## config.mk

```make
export PLATFORM = asap7
export DESIGN_NAME = llc_mem_req_queue
export DESIGN_NICKNAME = d
export VERILOG_FILES = /design/src/rtl/llc_mem_req_queue_pkg.sv /design/src/rtl/llc_mem_rsp_reg.sv /design/src/rtl/llc_mem_req_queue.sv
export SDC_FILE = /design/constraint.sdc
export NUM_CORES = 1
export LEC_CHECK = 0
export BUFFER_PORTS_ARGS = -buffer_cell BUFx2_ASAP7_75t_R
export CAP_MARGIN = 20
export CORE_AREA = 1 1 42.2 42.4
export CORNER = BC
export DETAILED_ROUTE_END_ITERATION = 10
export DIE_AREA = 0 0 43.2 43.4
export PLACE_DENSITY = 0.55
export SYNTH_ARGS = -nofsm -noshare
export SYNTH_HDL_FRONTEND = slang
export SYNTH_SLANG_ARGS = --single-unit
```

## constraint.sdc

```tcl
# times in ps, capacitances in fF
create_clock -name clk -period 200 [get_ports clk]
set_clock_uncertainty 15 [all_clocks]
set_input_delay 20 -clock clk [delete_from_list [all_inputs] [get_ports clk]]
set_output_delay 20 -clock clk [all_outputs]
set_load 2 [all_outputs]
```

## src/rtl/llc_mem_req_queue_pkg.sv

```systemverilog
// Shared constants and the request-entry layout for the LLC memory request queue.
package llc_mem_req_queue_pkg;

  localparam int LLC_MEMQ_DEPTH  = 4;
  localparam int LLC_MAX_RD      = 2;
  localparam int LLC_ADDR_BITS   = 26;
  localparam int LLC_LINE_BITS   = 128;
  localparam int LLC_HPROT_BITS  = 1;
  localparam int LLC_HSIZE_BITS  = 3;

  typedef struct packed {
    logic                      hwrite;
    logic [LLC_HSIZE_BITS-1:0] hsize;
    logic [LLC_HPROT_BITS-1:0] hprot;
    logic [LLC_ADDR_BITS-1:0]  addr;
    logic [LLC_LINE_BITS-1:0]  line;
  } mem_req_entry_t;

endpackage

```

## src/rtl/llc_mem_rsp_reg.sv

```systemverilog
// One-entry valid/ready register carrying memory read data back to the core.
module llc_mem_rsp_reg #(
  parameter int W = 128
) (
  input  logic         clk,
  input  logic         rst,
  input  logic         in_valid,
  output logic         in_ready,
  input  logic [W-1:0] in_data,
  output logic         out_valid,
  input  logic         out_ready,
  output logic [W-1:0] out_data
);

  logic         valid_q, valid_d;
  logic [W-1:0] data_q, data_d;

  // Accept whenever the slot is empty or drains this cycle, giving full throughput.
  assign in_ready  = !valid_q || out_ready;
  assign out_valid = valid_q;
  assign out_data  = data_q;

  // Next-state: capture on input handshake, clear on output handshake alone.
  always_comb begin
    valid_d = valid_q;
    data_d  = data_q;
    if (in_valid && in_ready) begin
      valid_d = 1'b1;
      data_d  = in_data;
    end else if (valid_q && out_ready) begin
      valid_d = 1'b0;
    end
  end

  // State register.
  always_ff @(posedge clk or negedge rst) begin
    if (!rst) begin
      valid_q <= 1'b0;
      data_q  <= '0;
    end else begin
      valid_q <= valid_d;
      data_q  <= data_d;
    end
  end

endmodule

```

## src/rtl/llc_mem_req_queue.sv

```systemverilog
// In-order memory request queue with an outstanding-read cap and a registered
// response return path.
module llc_mem_req_queue
  import llc_mem_req_queue_pkg::*;
#(
  parameter int DEPTH      = LLC_MEMQ_DEPTH,
  parameter int MAX_RD     = LLC_MAX_RD,
  parameter int ADDR_BITS  = LLC_ADDR_BITS,
  parameter int LINE_BITS  = LLC_LINE_BITS,
  parameter int HPROT_BITS = LLC_HPROT_BITS,
  parameter int HSIZE_BITS = LLC_HSIZE_BITS,
  localparam int RD_W      = $clog2(MAX_RD + 1)
) (
  input  logic                  clk,
  input  logic                  rst,
  input  logic                  req_in_valid,
  output logic                  req_in_ready,
  input  logic                  req_in_hwrite,
  input  logic [HSIZE_BITS-1:0] req_in_hsize,
  input  logic [HPROT_BITS-1:0] req_in_hprot,
  input  logic [ADDR_BITS-1:0]  req_in_addr,
  input  logic [LINE_BITS-1:0]  req_in_line,
  output logic                  mem_req_valid,
  input  logic                  mem_req_ready,
  output logic                  mem_req_hwrite,
  output logic [HSIZE_BITS-1:0] mem_req_hsize,
  output logic [HPROT_BITS-1:0] mem_req_hprot,
  output logic [ADDR_BITS-1:0]  mem_req_addr,
  output logic [LINE_BITS-1:0]  mem_req_line,
  input  logic                  mem_rsp_in_valid,
  output logic                  mem_rsp_in_ready,
  input  logic [LINE_BITS-1:0]  mem_rsp_in_line,
  output logic                  mem_rsp_out_valid,
  input  logic                  mem_rsp_out_ready,
  output logic [LINE_BITS-1:0]  mem_rsp_out_line,
  output logic [RD_W-1:0]       rd_outstanding,
  output logic                  rsp_err
);

  localparam int PTR_W = $clog2(DEPTH);
  localparam int CNT_W = $clog2(DEPTH + 1);

  mem_req_entry_t       mem_q [DEPTH];
  mem_req_entry_t       in_entry;
  mem_req_entry_t       head;

  logic [PTR_W-1:0]     wr_ptr_q, wr_ptr_d;
  logic [PTR_W-1:0]     rd_ptr_q, rd_ptr_d;
  logic [CNT_W-1:0]     count_q, count_d;
  logic [RD_W-1:0]      rd_out_q, rd_out_d;
  logic                 rsp_err_q, rsp_err_d;

  logic                 not_empty;
  logic                 push;
  logic                 pop;
  logic                 rd_pop;
  logic                 rsp_hs;

  assign in_entry = '{hwrite: req_in_hwrite, hsize: req_in_hsize, hprot: req_in_hprot,
                      addr: req_in_addr, line: req_in_line};

  // Fields read as zero while empty so nothing stale leaks onto the memory bus.
  assign not_empty = (count_q != '0);
  assign head      = not_empty ? mem_q[rd_ptr_q] : '0;

  // Ready depends on registered occupancy only: a pop never frees a slot in the same cycle.
  assign req_in_ready  = (count_q != CNT_W'(DEPTH));
  // Writes bypass the read cap, but a gated read still blocks everything behind it.
  assign mem_req_valid = not_empty && (head.hwrite || (rd_out_q < RD_W'(MAX_RD)));

  assign mem_req_hwrite = head.hwrite;
  assign mem_req_hsize  = head.hsize;
  assign mem_req_hprot  = head.hprot;
  assign mem_req_addr   = head.addr;
  assign mem_req_line   = head.line;

  assign push   = req_in_valid && req_in_ready;
  assign pop    = mem_req_valid && mem_req_ready;
  assign rd_pop = pop && !head.hwrite;
  assign rsp_hs = mem_rsp_in_valid && mem_rsp_in_ready;

  assign rd_outstanding = rd_out_q;
  assign rsp_err        = rsp_err_q;

  // Next-state for pointers, occupancy, read tracking and the sticky error.
  always_comb begin
    wr_ptr_d  = wr_ptr_q;
    rd_ptr_d  = rd_ptr_q;
    count_d   = count_q;
    rd_out_d  = rd_out_q;
    rsp_err_d = rsp_err_q;

    if (push) wr_ptr_d = wr_ptr_q + PTR_W'(1);
    if (pop)  rd_ptr_d = rd_ptr_q + PTR_W'(1);

    if (push && !pop)      count_d = count_q + CNT_W'(1);
    else if (!push && pop) count_d = count_q - CNT_W'(1);

    if (rd_pop && !rsp_hs) begin
      rd_out_d = rd_out_q + RD_W'(1);
    end else if (!rd_pop && rsp_hs && (rd_out_q != '0)) begin
      rd_out_d = rd_out_q - RD_W'(1);
    end

    // A response with nothing in flight is flagged; its data is still forwarded.
    if (rsp_hs && (rd_out_q == '0)) rsp_err_d = 1'b1;
  end

  // Control state register.
  always_ff @(posedge clk or negedge rst) begin
    if (!rst) begin
      wr_ptr_q  <= '0;
      rd_ptr_q  <= '0;
      count_q   <= '0;
      rd_out_q  <= '0;
      rsp_err_q <= 1'b0;
    end else begin
      wr_ptr_q  <= wr_ptr_d;
      rd_ptr_q  <= rd_ptr_d;
      count_q   <= count_d;
      rd_out_q  <= rd_out_d;
      rsp_err_q <= rsp_err_d;
    end
  end

  // Entry storage; contents are qualified by count, so no reset is needed.
  always_ff @(posedge clk) begin
    if (push) mem_q[wr_ptr_q] <= in_entry;
  end

  llc_mem_rsp_reg #(
    .W (LINE_BITS)
  ) u_rsp_reg (
    .clk       (clk),
    .rst       (rst),
    .in_valid  (mem_rsp_in_valid),
    .in_ready  (mem_rsp_in_ready),
    .in_data   (mem_rsp_in_line),
    .out_valid (mem_rsp_out_valid),
    .out_ready (mem_rsp_out_ready),
    .out_data  (mem_rsp_out_line)
  );

endmodule

```

==> flow_summary.rst, run 1 <==
.. list-table::
   :header-rows: 1

   * - Metric
     - Value
   * - Crit path setup slack, layout
     - -109 ps
   * - Seq pwr share
     - between 30% and 40%
   * - Delay of the slowest cell on the worst path
     - 48 ps
   * - Area post-placement
     - between 500 and 600 um2
   * - Maximum clock frequency
     - between 3000 and 4000 MHz
   * - Category of the critical setup timing path
     - reg2out
   * - Height of the chip
     - around 43 um
   * - Post-Place Setup Slack
     - -27.7 ps
   * - Outcome
     - complete, but fails checks
   * - Standard-cell row count
     - roughly 150
   * - Mapped Area
     - roughly 510 um2
   * - Dominant synthesized flop cell
     - DFFHQNx1
   * - Setup TNS
     - -27826 ps
   * - Number of inserted diodes
     - 0
   * - Number of warnings reported in the yosys synthesis log
     - 1
   * - Maximum number of pins on one net before global-route repair
     - 45
   * - Core outline area
     - 0.00170 mm2
   * - Detailed-placement wirelength estimate
     - 9.33 mm
   * - Worst Hold Class
     - in2reg
   * - RR Startpoint
     - u_rsp_reg.out_valid
   * - WL final
     - around 16 mm
   * - CTS tree
     - built
   * - Synthesis-to-finish area growth
     - 47.0%
   * - DR WL/cell
     - around 2.3 um
   * - Category of the worst setup path launch point
     - flop
   * - CP Launch Point
     - rd_ptr_q[0]
   * - Violations in the final reports
     - negative setup slack
   * - Cts bufs inserted
     - 44
   * - Maxcap violations
     - 0
   * - Area taken by multi-input logic gates
     - 223 um2
   * - Number of standard cells in the final layout excluding fillers
     - between 6000 and 7000
   * - Tightest hold margin
     - 5.50 ps
   * - Cell variety after synth
     - 30
   * - Crit-path max FO
     - 14
   * - Setup crit end kind
     - primary output
   * - Starting DRC count in detailed routing
     - 1101
   * - Finished Cell Area
     - between 700 and 800 um2
   * - Worst flop-to-flop path endpoint
     - u_rsp_reg.out_data[82]
   * - CTS clk-pin slew, worst paths
     - roughly 15 ps
   * - Count of nets left with antenna violations after detail routing
     - 0
   * - Register-to-Register Path Depth
     - 6
   * - Minimum period implied by the final worst setup slack
     - roughly 310 ps
   * - WHS Path Cells
     - 7
   * - RD Place Congestion
     - between 0.5 and 0.6
   * - Power Dens Cells
     - approximately 50000 mW/mm2
   * - Number of buffers between clock root and the deepest sink
     - 3
   * - Register Area
     - around 240 um2
   * - Clock latency reported for the late side of the worst-skew pair
     - around 83 ps
   * - I/O Buffers
     - 586
   * - Clock tree sinks
     - slightly below 800
   * - RSZ-0062 raised after global routing
     - yes
   * - Share of power burned in the clock network
     - about an eighth
   * - Length of the first detailed-routing pass in iterations
     - 4
   * - VDD IR max
     - between 10 and 15 mV
   * - Clock root buffer
     - BUFx8
   * - Leak pwr
     - around 450 nW
   * - Worst-case hold path end point
     - mem_q[1][122]
   * - M3 wire length
     - 7.18 mm
   * - Share of the yosys chip area belonging to registers
     - 47.1%
   * - Internal power contribution
     - about 0.024 W
   * - Gate count of the mapped netlist
     - a little under 4000
   * - Vias per std cell
     - 6.57
   * - Number of primary I/O pins
     - about 600
   * - Vias after detailed routing
     - approximately 45000
   * - Number of levels the H-tree was split into
     - 2
   * - Arrival time worst endpoint
     - around 270 ps
   * - Share of synthesized flip-flops with an asynchronous set or reset
     - approximately 18%
   * - Starting density of the core
     - 29.8%
   * - Net count, final
     - about 6800
   * - Reg2Reg Setup Slack
     - -34 ps
   * - Floorplan die width
     - 43.2 um
   * - Setup-failing EPs final
     - roughly 900
   * - FILL cells
     - ~7600
   * - Most common cell on crit path
     - BUFx6f
   * - Ratio of cells with drive above 1 in the final layout
     - between 50% and 60%
   * - Residual DRC count
     - 0
   * - Actual transition at the worst max-transition pin
     - around 150 ps
   * - Post-Place Cells
     - about 5000
   * - Start point of the worst min-delay path
     - req_in_line[122]
   * - Via count of the first global-routing pass
     - between 30000 and 40000
   * - Routed M4 length
     - ~1.7 mm
   * - Number of hold violations in the final report
     - 0
   * - Slew HR
     - between 50% and 60%
   * - Post-synthesis area per instance
     - between 0.1 and 0.15 um2
   * - M2 routed wirelength after detailed routing
     - 6.09 mm
   * - Combined global-route utilization of all metal layers
     - about 8.7%
   * - Area of the die
     - between 0.0015 and 0.002 mm2
   * - Series of cell instances along the critical path
     - BUFx6f > BUFx3 > BUFx6f > BUFx6f > NAND2x1 > OA211x2 > OA21x2 > BUFx2
   * - Proportion of power drawn by combinational gates
     - a little over half
   * - Flop and latch count out of synthesis
     - 775
   * - Wire length of the first global-routing pass
     - 20.9 mm
   * - Fin crit share
     - 154%
   * - Final number of max-transition violations
     - 0
   * - Switching fraction of total power
     - roughly a third
   * - Sw power
     - 0.0129 W
   * - Total grt overflow
     - 0
   * - Required time at the worst-slack endpoint
     - roughly 170 ps
   * - Critical-path cell with the highest stage delay
     - DFFASRHQNx1
cell type report:
cell class              count  area share [%]
multi-input cells        2370            30.0
repair buffers           2677            30.3
inverters                 458            2.70
well taps                 383            1.50
clock inverters            17           0.302
clock buffers              65            2.31
flip-flops and latches    775            32.0
tie cells                 139           0.817
through the flow:
stage | total power [W] | utilization [%]
global route | 0.0386 | 43.8
detailed placement | 0.0298 | 33.6
global placement | 0.0298 | 33.6
floorplan | 0.0258 | -
finish | 0.0373 | 43.8
CTS | 0.0369 | 40.7
flip-flops by register name, indices dropped and copies added, names as in the netlist:
signal               flops
rsp_err                  1
count_q                  3
u_rsp_reg.out_valid      1
wr_ptr_q                 2
u_rsp_reg.out_data     128
rd_ptr_q                 2
mem_q                  636
rd_outstanding           2
power by group through the flow:
stage          sequential, W  combinational, W  clock [W]
6_report              0.0125            0.0201    0.00469
5_1_grt               0.0127            0.0210    0.00491
4_1_cts               0.0125            0.0196    0.00476
3_5_place_dp          0.0127            0.0171          0
3_3_place_gp          0.0127            0.0171          0
2_1_floorplan         0.0125            0.0133          0
worst max-delay path, delay by kind of cell (launching register included):
kind            cells  cell delay [ps]
flops               1               48
buf+inv             5               86
simple gates        1                7
compound gates      2               44
Yosys cell counts, types with 2 or more instances:
master	n	area [um2]
AO21x1	748	65.4
DFFHQNx1	636	185
NOR2x1	636	55.6
INVx1	458	20.0
NAND2x1	322	28.2
OA211x2	320	37.3
BUFx2	206	15.0
OA21x2	160	16.3
DFFASRHQNx1	139	52.7
AND3x1	134	11.7
BUFx3	61	5.34
BUFx6f	37	5.39
AO21x2	17	1.74
BUFx12f	7	1.84
XNOR2x2	7	1.12
AND2x2	6	0.525
AOI21x1	3	0.350
AND4x1	2	0.204
OR2x2	2	0.175
OR3x1	2	0.175
OR4x1	2	0.204
placed cells by master (no fill, tap or decap), types with 4 or more instances in the layout:
master | netlist | routed
BUFx2 | 206 | 2232
AO21x1 | 748 | 748
DFFHQNx1 | 636 | 636
NOR2x1 | 636 | 608
INVx1 | 458 | 457
OA211x2 | 320 | 320
NAND2x1 | 322 | 315
BUFx3 | 61 | 179
OA21x2 | 160 | 160
BUFx6f | 37 | 154
DFFASRHQNx1 | 139 | 139
TIEHIx1 | 1 | 139
AND3x1 | 134 | 132
BUFx12f | 7 | 81
BUFx16f | 0 | 40
NOR2x2 | 0 | 28
BUFx4f | 0 | 27
AO21x2 | 17 | 17
BUFx4 | 0 | 12
BUFx8 | 0 | 10
NAND2x2 | 1 | 8
XNOR2x2 | 7 | 7
INVx3 | 0 | 6
BUFx12 | 0 | 6
AND2x2 | 6 | 4
INVx5 | 0 | 4
routing by layer:
metal  vias to the layer above  track usage (%)  share of wire [%]
M1                       17700                -                  -
M2                       24100             21.7                 39
M3                        2953             16.5                 46
M4                         436             2.64                 11
M5                           2             1.74                3.3
M6                           2                0                  0
M7                           -                0              0.013
worst max-delay path by stage:
stage / slack [ps] / endpoint
5_1_grt: -123 / mem_req_line[127]
2_1_floorplan: -14 / mem_q[2][138]
3_5_place_dp: -28 / mem_req_addr[13]
6_report: -109 / mem_req_line[124]
3_3_place_gp: -27 / mem_req_addr[13]
4_1_cts: -118 / mem_req_addr[13]
repair_timing:
action / CTS / global route
setup buffers: 42 / 6
hold buffers: 1034 / 690
endpoints found under the setup margin: 781 / 913
hold endpoints to repair: 914 / 214
gates resized for setup: 340 / 38
cloned: 51 / 4
pin swaps: 27 / 23
logic make-up after synthesis:
family	Yosys count	share of synthesized area, %
flip-flops	775	47.1
other	1	0.00864
XOR/XNOR	7	0.222
buffers and inverters	769	9.41
AO/OA/AOI/OAI	1253	24.1
AND/OR/NAND/NOR	1109	19.2
Power figures use the tool's default switching activity.
==> run 2, diff against run 1 <==
==> constraint.sdc (replaced) <==
# times in ps, capacitances in fF
create_clock -name clk -period 200 [get_ports clk]
set_clock_uncertainty 15 [all_clocks]
set_input_delay 10 -clock clk [delete_from_list [all_inputs] [get_ports clk]]
set_output_delay 10 -clock clk [all_outputs]
set_load 2 [all_outputs]
==> run 2 against run 1 <==
Against the previous run: the run still ends with negative setup slack unresolved; hold slack lost 0.52 ps; register-to-register slack got worse by 4 ps; die area is the same.
==> flow_summary.rst, run 2 (synthesized netlist as in run 1, its figures left out) <==
.. list-table::
   :header-rows: 1

   * - Metric
     - Value
   * - Synthesis-to-finish area growth
     - 48.6%
   * - Vias after detailed routing
     - 46500 (+2.8%)
   * - Floorplan die width
     - 43.2 um (unchanged)
   * - Combined global-route utilization of all metal layers
     - 8.64% (-0.029 points)
   * - Starting density of the core
     - 29.8% (unchanged)
   * - Switching fraction of total power
     - 34.3% (-0.25 points)
   * - Number of primary I/O pins
     - 587 (unchanged)
   * - Required time at the worst-slack endpoint
     - 175 ps (+10 ps)
   * - Area of the die
     - 0.00187 mm2 (unchanged)
   * - Largest register FFs
     - 636 (unchanged)
   * - Standard-cell row count
     - 153 (unchanged)
   * - Clock tree sinks
     - 775 (unchanged)
   * - Sw power
     - 0.0129 W (+0.21%)
   * - Most common library cell in the layout ignoring fill and taps
     - BUFx2
   * - Actual transition at the worst max-transition pin
     - 104 ps (-42.4 ps)
   * - Count of nets left with antenna violations after detail routing
     - 0 (unchanged)
   * - Clock latency reported for the late side of the worst-skew pair
     - 78 ps (-4 ps)
   * - CTS tree
     - built
   * - Overall power consumption
     - 0.0376 W (+0.95%)
   * - Series of cell instances along the critical path
     - BUFx6f > BUFx10 > BUFx12f > OA211x2 > OA21x2 > BUFx2
   * - CTS clk-pin slew, worst paths
     - 16 ps (about the same)
   * - Final number of max-transition violations
     - 0 (unchanged)
   * - Worst-case hold path end point
     - mem_q[2][151]
   * - Worst Hold Class
     - in2reg
   * - Violations in the final reports
     - negative setup slack
   * - Total grt overflow
     - 0 (unchanged)
   * - Start point of the worst min-delay path
     - req_in_addr[23]
   * - Arrival time worst endpoint
     - 277 ps (+4 ps)
   * - Area post-placement
     - 568 um2 (-0.45%)
   * - Number of buffers between clock root and the deepest sink
     - 3 (unchanged)
   * - Crit path setup slack, layout
     - -102 ps (+6.23 ps)
   * - Maxcap violations
     - 0 (unchanged)
   * - Number of hold violations in the final report
     - 0 (unchanged)
   * - Worst flop-to-flop path endpoint
     - count_q[2]
   * - Via count of the first global-routing pass
     - 36800 (-2.2%)
   * - Number of standard cells in the final layout excluding fillers
     - 7028 (+2.1%)
   * - Number of inserted diodes
     - 0 (unchanged)
   * - Height of the chip
     - 43.4 um (unchanged)
   * - Category of the worst setup path launch point
     - flop
   * - Fin crit share
     - 151% (-3.1 points)
   * - Register-to-Register Path Depth
     - 8 (+2)
   * - RR Startpoint
     - rd_ptr_q[0]
   * - Maximum clock frequency
     - 3310 MHz (+2.1%)
   * - Core outline area
     - 0.00170 mm2 (unchanged)
   * - Post-Place Setup Slack
     - -26.8 ps (+0.883 ps)
   * - FILL cells
     - 7551 (-1.2%)
   * - I/O Buffers
     - 586 (unchanged)
   * - Residual DRC count
     - 0 (unchanged)
   * - RSZ-0062 raised after global routing
     - yes
   * - Critical-path cell with the highest stage delay
     - DFFASRHQNx1
   * - Outcome
     - complete, but fails checks
   * - Reg2Reg Setup Slack
     - -39 ps (-4 ps)
   * - Number of levels the H-tree was split into
     - 2 (unchanged)
   * - Wire length of the first global-routing pass
     - 20.9 mm (-0.44%)
   * - Post-Place Cells
     - 4956 (-0.44%)
   * - Reg with most FFs
     - mem_q
   * - Tightest hold margin
     - 4.99 ps (-0.518 ps)
   * - Delay of the slowest cell on the worst path
     - 46 ps (-2 ps)
   * - Seq pwr share
     - 33.2% (-0.4 points)
   * - Proportion of power drawn by combinational gates
     - 54.3% (+0.4 points)
   * - WL final
     - 16.1 mm (+3.6%)
   * - Length of the first detailed-routing pass in iterations
     - 5 (+1)
   * - RD Place Congestion
     - 0.557 (-2.8%)
   * - Clock root buffer
     - BUFx8
   * - Net count, final
     - 6906 (+2.2%)
   * - Setup-failing EPs final
     - 791 (-12%)
   * - Setup crit end kind
     - primary output
   * - M3 wire length
     - 7.37 mm (+2.7%)
   * - Slew HR
     - 67.4% (+13 points)
   * - Starting DRC count in detailed routing
     - 1128 (+2.5%)
   * - Maximum number of pins on one net before global-route repair
     - 52 (+16%)
   * - Finished Cell Area
     - 752 um2 (+1.1%)
   * - Crit-path max FO
     - 44 (+30)
   * - Share of power burned in the clock network
     - 12.4% (-0.2 points)
   * - Most frequent cells in the layout
     - BUFx2 (2355), AO21x1 (748), NOR2x1 (636), DFFHQNx1 (636), INVx1 (457)
   * - Power Dens Cells
     - 50100 mW/mm2 (-0.14%)
   * - Cts bufs inserted
     - 43 (-2.3%)
   * - DR WL/cell
     - 2.29 um (+1.4%)
   * - Routed M4 length
     - 1.92 mm (+12%)
   * - Internal power contribution
     - 0.0247 W (+1.3%)
   * - VDD IR max
     - 13.8 mV (+5.8%)
   * - Leak pwr
     - 451 nW (+1.1%)
   * - WHS Path Cells
     - 8 (+1)
   * - M2 routed wirelength after detailed routing
     - 6.19 mm (+1.6%)
   * - Minimum period implied by the final worst setup slack
     - 302 ps (-6.23 ps)
   * - Detailed-placement wirelength estimate
     - 9.19 mm (-1.5%)
   * - Category of the critical setup timing path
     - reg2out
   * - Vias per std cell
     - 6.62 (+0.71%)
   * - Ratio of cells with drive above 1 in the final layout
     - 51.6% (+0.64 points)
run 2: critical path: cells and delay by family, from the launching register on:
| kind | cells | cell delay (ps) |
|---|---|---|
| AO/OA/AOI/OAI | 2 | 44 |
| buffers and inverters | 4 | 83 |
| flip-flops | 1 | 46 |
run 2: metrics by stage:
stage               utilization, %  TNS [ps]
floorplan                        -     -2835
global placement              33.4     -8181
detailed placement            33.4     -8781
CTS                           39.6    -25562
global route                  44.2    -32396
finish                        44.2    -25641
run 2: metal layers:
layer  vias up  track usage [%]  share of wire, %
M1       18000                -                 -
M2       24700             21.9                39
M3        3355             16.2                46
M4         488             2.63                12
M5           2             1.75               3.6
M6           0                0                 0
M7           -                0                 0
run 2: worst max path at each step:
stage	slack (ps)	endpoint	depth (start not counted)	startpoint
2_1_floorplan	-14	mem_q[2][138]	9	count_q[0]
3_3_place_gp	-28	mem_req_line[31]	6	rd_ptr_q[1]
3_5_place_dp	-27	mem_req_line[31]	6	rd_ptr_q[1]
4_1_cts	-101	mem_req_line[31]	7	rd_ptr_q[0]
5_1_grt	-113	mem_req_line[15]	8	count_q[2]
6_report	-102	mem_req_line[24]	6	rd_ptr_q[1]
run 2: area by class of cell:
| type | count | area [um2] | share of cell area (%) |
|---|---|---|---|
| clock buffers | 70 | 17.9 | 2.39 |
| clock inverters | 7 | 0.860 | 0.114 |
| inverters | 458 | 20.1 | 2.68 |
| multi-input cells | 2369 | 221 | 29.4 |
| flip-flops and latches | 775 | 238 | 31.7 |
| well taps | 383 | 11.2 | 1.49 |
| tie cells | 139 | 6.08 | 0.809 |
| repair buffers | 2827 | 236 | 31.4 |
run 2: repair_timing:
| action | in CTS | in global routing |
|---|---|---|
| setup buffers | 14 | 41 |
| endpoints found under the hold margin | 914 | 299 |
| hold buffers | 1016 | 878 |
| pin swaps | 46 | 53 |
| endpoints found under the setup margin | 748 | 792 |
| resized for setup | 194 | 190 |
| cloned | 22 | 28 |
run 2: power groups by stage:
stage / clock [W] / sequential (W) / combinational, W
after detailed placement: 0 / 0.0127 / 0.0170
final: 0.00469 / 0.0125 / 0.0205
after CTS: 0.00474 / 0.0125 / 0.0187
after global placement: 0 / 0.0127 / 0.0170
after floorplan: 0 / 0.0125 / 0.0133
after global routing: 0.00490 / 0.0126 / 0.0213
==> run 3, diff against run 2 <==
--- a/config.mk
+++ b/config.mk
@@ -7,10 +7,10 @@
 export LEC_CHECK = 0
 export BUFFER_PORTS_ARGS = -buffer_cell BUFx2_ASAP7_75t_R
 export CAP_MARGIN = 20
-export CORE_AREA = 1 1 42.2 42.4
+export CORE_AREA = 1 1 32.2 55.7
 export CORNER = BC
 export DETAILED_ROUTE_END_ITERATION = 10
-export DIE_AREA = 0 0 43.2 43.4
+export DIE_AREA = 0 0 33.2 56.7
 export PLACE_DENSITY = 0.55
 export SYNTH_ARGS = -nofsm -noshare
 export SYNTH_HDL_FRONTEND = slang
==> run 3 against run 2 <==
Against the previous run: the flow still finishes with violations (negative setup slack); hold slack got worse by 2.1 ps; via count fell by 4.2%; critical path depth rose by 1; first-iteration DRC count fell by 24%; non-clock buffer count fell by 157; flip-flop and latch count did not move; core utilization fell by 0.75 points; largest cell class unchanged; sequential power barely moved; largest power group unchanged; power fell by 1.9%.
==> flow_summary.rst, run 3 (synthesized netlist as in run 1, its figures left out) <==
.. list-table::
   :header-rows: 1

   * - Metric
     - Value
   * - Outcome
     - complete, but fails checks
   * - Violations in the final reports
     - negative setup slack
   * - Slew HR
     - 73.7% (+6.3 points)
   * - WL final
     - 15.7 mm (-2.4%)
   * - CTS clk-pin slew, worst paths
     - 19 ps (+3 ps)
   * - Number of hold violations in the final report
     - 0 (unchanged)
   * - Worst Hold Class
     - in2reg
   * - Net count, final
     - 6744 (-2.3%)
   * - Power Dens Cells
     - 49900 mW/mm2 (-0.23%)
   * - Setup crit end kind
     - primary output
   * - Actual transition at the worst max-transition pin
     - 84.2 ps (-20.1 ps)
   * - Area taken by multi-input logic gates
     - 221 um2 (about the same)
   * - Overall power consumption
     - 0.0369 W (-1.9%)
   * - Cts bufs inserted
     - 38 (-12%)
   * - Delay-heaviest family, CP
     - buffers and inverters
   * - Clock tree sinks
     - 775 (unchanged)
   * - Via count of the first global-routing pass
     - 37200 (+1.0%)
   * - Fin crit share
     - 145% (-6.2 points)
   * - Most frequent cells in the layout
     - BUFx2 (2295), AO21x1 (748), NOR2x1 (636), DFFHQNx1 (636), INVx1 (458)
   * - DR WL/cell
     - 2.25 um (-1.8%)
   * - Number of buffers between clock root and the deepest sink
     - 3 (unchanged)
   * - Core outline area
     - 0.00170 mm2 (about the same)
   * - Starting density of the core
     - 29.8% (about the same)
   * - Finished Cell Area
     - 739 um2 (-1.7%)
   * - Ratio of cells with drive above 1 in the final layout
     - 50.4% (-1.2 points)
   * - Count of nets left with antenna violations after detail routing
     - 0 (unchanged)
   * - Crit-path max FO
     - 13 (-70%)
   * - Starting DRC count in detailed routing
     - 853 (-24%)
   * - Category of the worst setup path launch point
     - flop
   * - Maxcap violations
     - 0 (unchanged)
   * - Reg with most FFs
     - mem_q
   * - Final number of max-transition violations
     - 0 (unchanged)
   * - Critical-path cell with the highest stage delay
     - DFFASRHQNx1
   * - Number of levels the H-tree was split into
     - 2 (unchanged)
   * - Most common library cell in the layout ignoring fill and taps
     - BUFx2
   * - Minimum period implied by the final worst setup slack
     - 290 ps (-12.4 ps)
   * - Wire length of the first global-routing pass
     - 20.9 mm (+0.45%)
   * - Setup-failing EPs final
     - 904 (+14%)
   * - Area post-placement
     - 575 um2 (+1.1%)
   * - Area of the die
     - 0.00188 mm2 (+0.40%)
   * - Number of inserted diodes
     - 0 (unchanged)
   * - Setup TNS
     - -26113 ps (-473 ps)
   * - Vias after detailed routing
     - 44600 (-4.2%)
   * - Synthesis-to-finish area growth
     - 46.0%
   * - CP bufs+invs
     - 4 (unchanged)
   * - Register Area
     - 238 um2 (unchanged)
   * - Height of the chip
     - 56.7 um (+31%)
   * - Required time at the worst-slack endpoint
     - 175 ps (about the same)
   * - Maximum clock frequency
     - 3450 MHz (+4.3%)
   * - Detailed-placement wirelength estimate
     - 10.1 mm (+9.7%)
   * - VDD IR max
     - 15.8 mV (+14%)
   * - Maximum number of pins on one net before global-route repair
     - 58 (+12%)
   * - I/O Buffers
     - 586 (unchanged)
   * - Category of the critical setup timing path
     - reg2out
   * - RD Place Congestion
     - 0.553 (-0.56%)
   * - Delay of the slowest cell on the worst path
     - 49 ps (+3 ps)
   * - Most common cell on crit path
     - BUFx6f
   * - Crit path setup slack, layout
     - -90.1 ps (+12.4 ps)
   * - Largest register FFs
     - 636 (unchanged)
   * - End-of-flow core utilization
     - 43.5% (-0.75 points)
   * - Number of primary I/O pins
     - 587 (unchanged)
   * - Standard-cell row count
     - 202 (+32%)
   * - Floorplan die width
     - 33.2 um (-23%)
   * - Length of the first detailed-routing pass in iterations
     - 4 (-1)
   * - Residual DRC count
     - 0 (unchanged)
   * - Clock latency reported for the late side of the worst-skew pair
     - 73 ps (-6 ps)
   * - Arrival time worst endpoint
     - 265 ps (-12 ps)
   * - Leak pwr
     - 437 nW (-3.0%)
   * - Clock root buffer
     - BUFx16f
   * - Vias per std cell
     - 6.38 (-3.6%)
   * - Series of cell instances along the critical path
     - BUFx6f > BUFx6f > BUFx6f > NAND2x1 > OA211x2 > OA21x2 > BUFx2
   * - Total grt overflow
     - 0 (unchanged)
   * - FILL cells
     - 7613 (+0.82%)
   * - CTS tree
     - built
   * - RSZ-0062 raised after global routing
     - yes
   * - Combined global-route utilization of all metal layers
     - 8.72% (+0.081 points)
## run 3: cell types whose count changed in the layout (fill, tap and decap cells not counted), sizes merged
| cell | delta |
|---|---|
| INV | -1 |
| CKINVDC | -1 |
| BUF | -164 |
## run 3: layout make-up
cell class	count	area share, %
sequential	775	32.2
inverter	458	2.72
timing repair buffer	2670	29.5
multi-input combinational	2369	30.0
tap	506	2.00
tie	139	0.823
clock buffer	63	2.69
clock inverter	5	0.0651
## run 3: stage by stage
stage	hold WS (ps)	setup WS (ps)	instances
2_1_floorplan	-21.9	-14.1	4052
3_3_place_gp	9.10	-28.9	5103
3_5_place_dp	10.1	-28.1	5103
4_1_cts	-68.9	-101	6232
5_1_grt	-1.03	-104	6985
6_report	2.88	-90.1	6985
## run 3: worst register-to-register path, stage by stage, from the launching register on
cell and delay (ps):
DFFASRHQNx1 48, BUFx3 19, NAND2x2 9, OA211x2 24
AND2x6 26, BUFx6f 21, BUFx6f 20, NOR2x1 24
AO21x1 17
## run 3: worst paths after layout
check | from | endpoint | slack [ps] | cells past startpoint
hold reg to reg | rd_outstanding[0] | rd_outstanding[1] | 30 | 1
max in group asynchronous | rst | rd_ptr_q[1] | 100 | 8
hold / removal | req_in_line[93] | mem_q[1][93] | 3 | 7
setup / recovery | rd_ptr_q[0] | mem_req_line[58] | -90 | 7
setup reg to reg | count_q[1] | mem_q[1][112] | -33 | 8
min in group asynchronous | rst | u_rsp_reg.out_data[122] | 24 | 8
## run 3: routing by layer
layer  track usage (%)  part of all wire [%]  up-vias  wire (um)
M1                   -                     -    17700          -
M2                18.6                    36    23800       5630
M3                19.0                    51     2826       7940
M4                2.81                    11      300       1700
M5                1.74                   2.7        2        419
M6                   0                     0        0          0
M7             0.00583                     0        -          0
## run 3: report_power, final
part           internal, W  switching (W)  total [W]
Sequential          0.0105        0.00199     0.0125
Combinational       0.0109        0.00850     0.0194
Clock              0.00293        0.00208    0.00502
Total               0.0243         0.0126     0.0369
## run 3: what timing repair did
| item | in CTS | in global routing |
|---|---|---|
| setup buffers | 15 | 16 |
| hold buffers | 1041 | 716 |
| gates resized for setup | 71 | 164 |
| setup endpoints to repair | 760 | 904 |
| hold endpoints to repair | 914 | 206 |
| pin swaps | 19 | 52 |
| cloned | 5 | 21 |
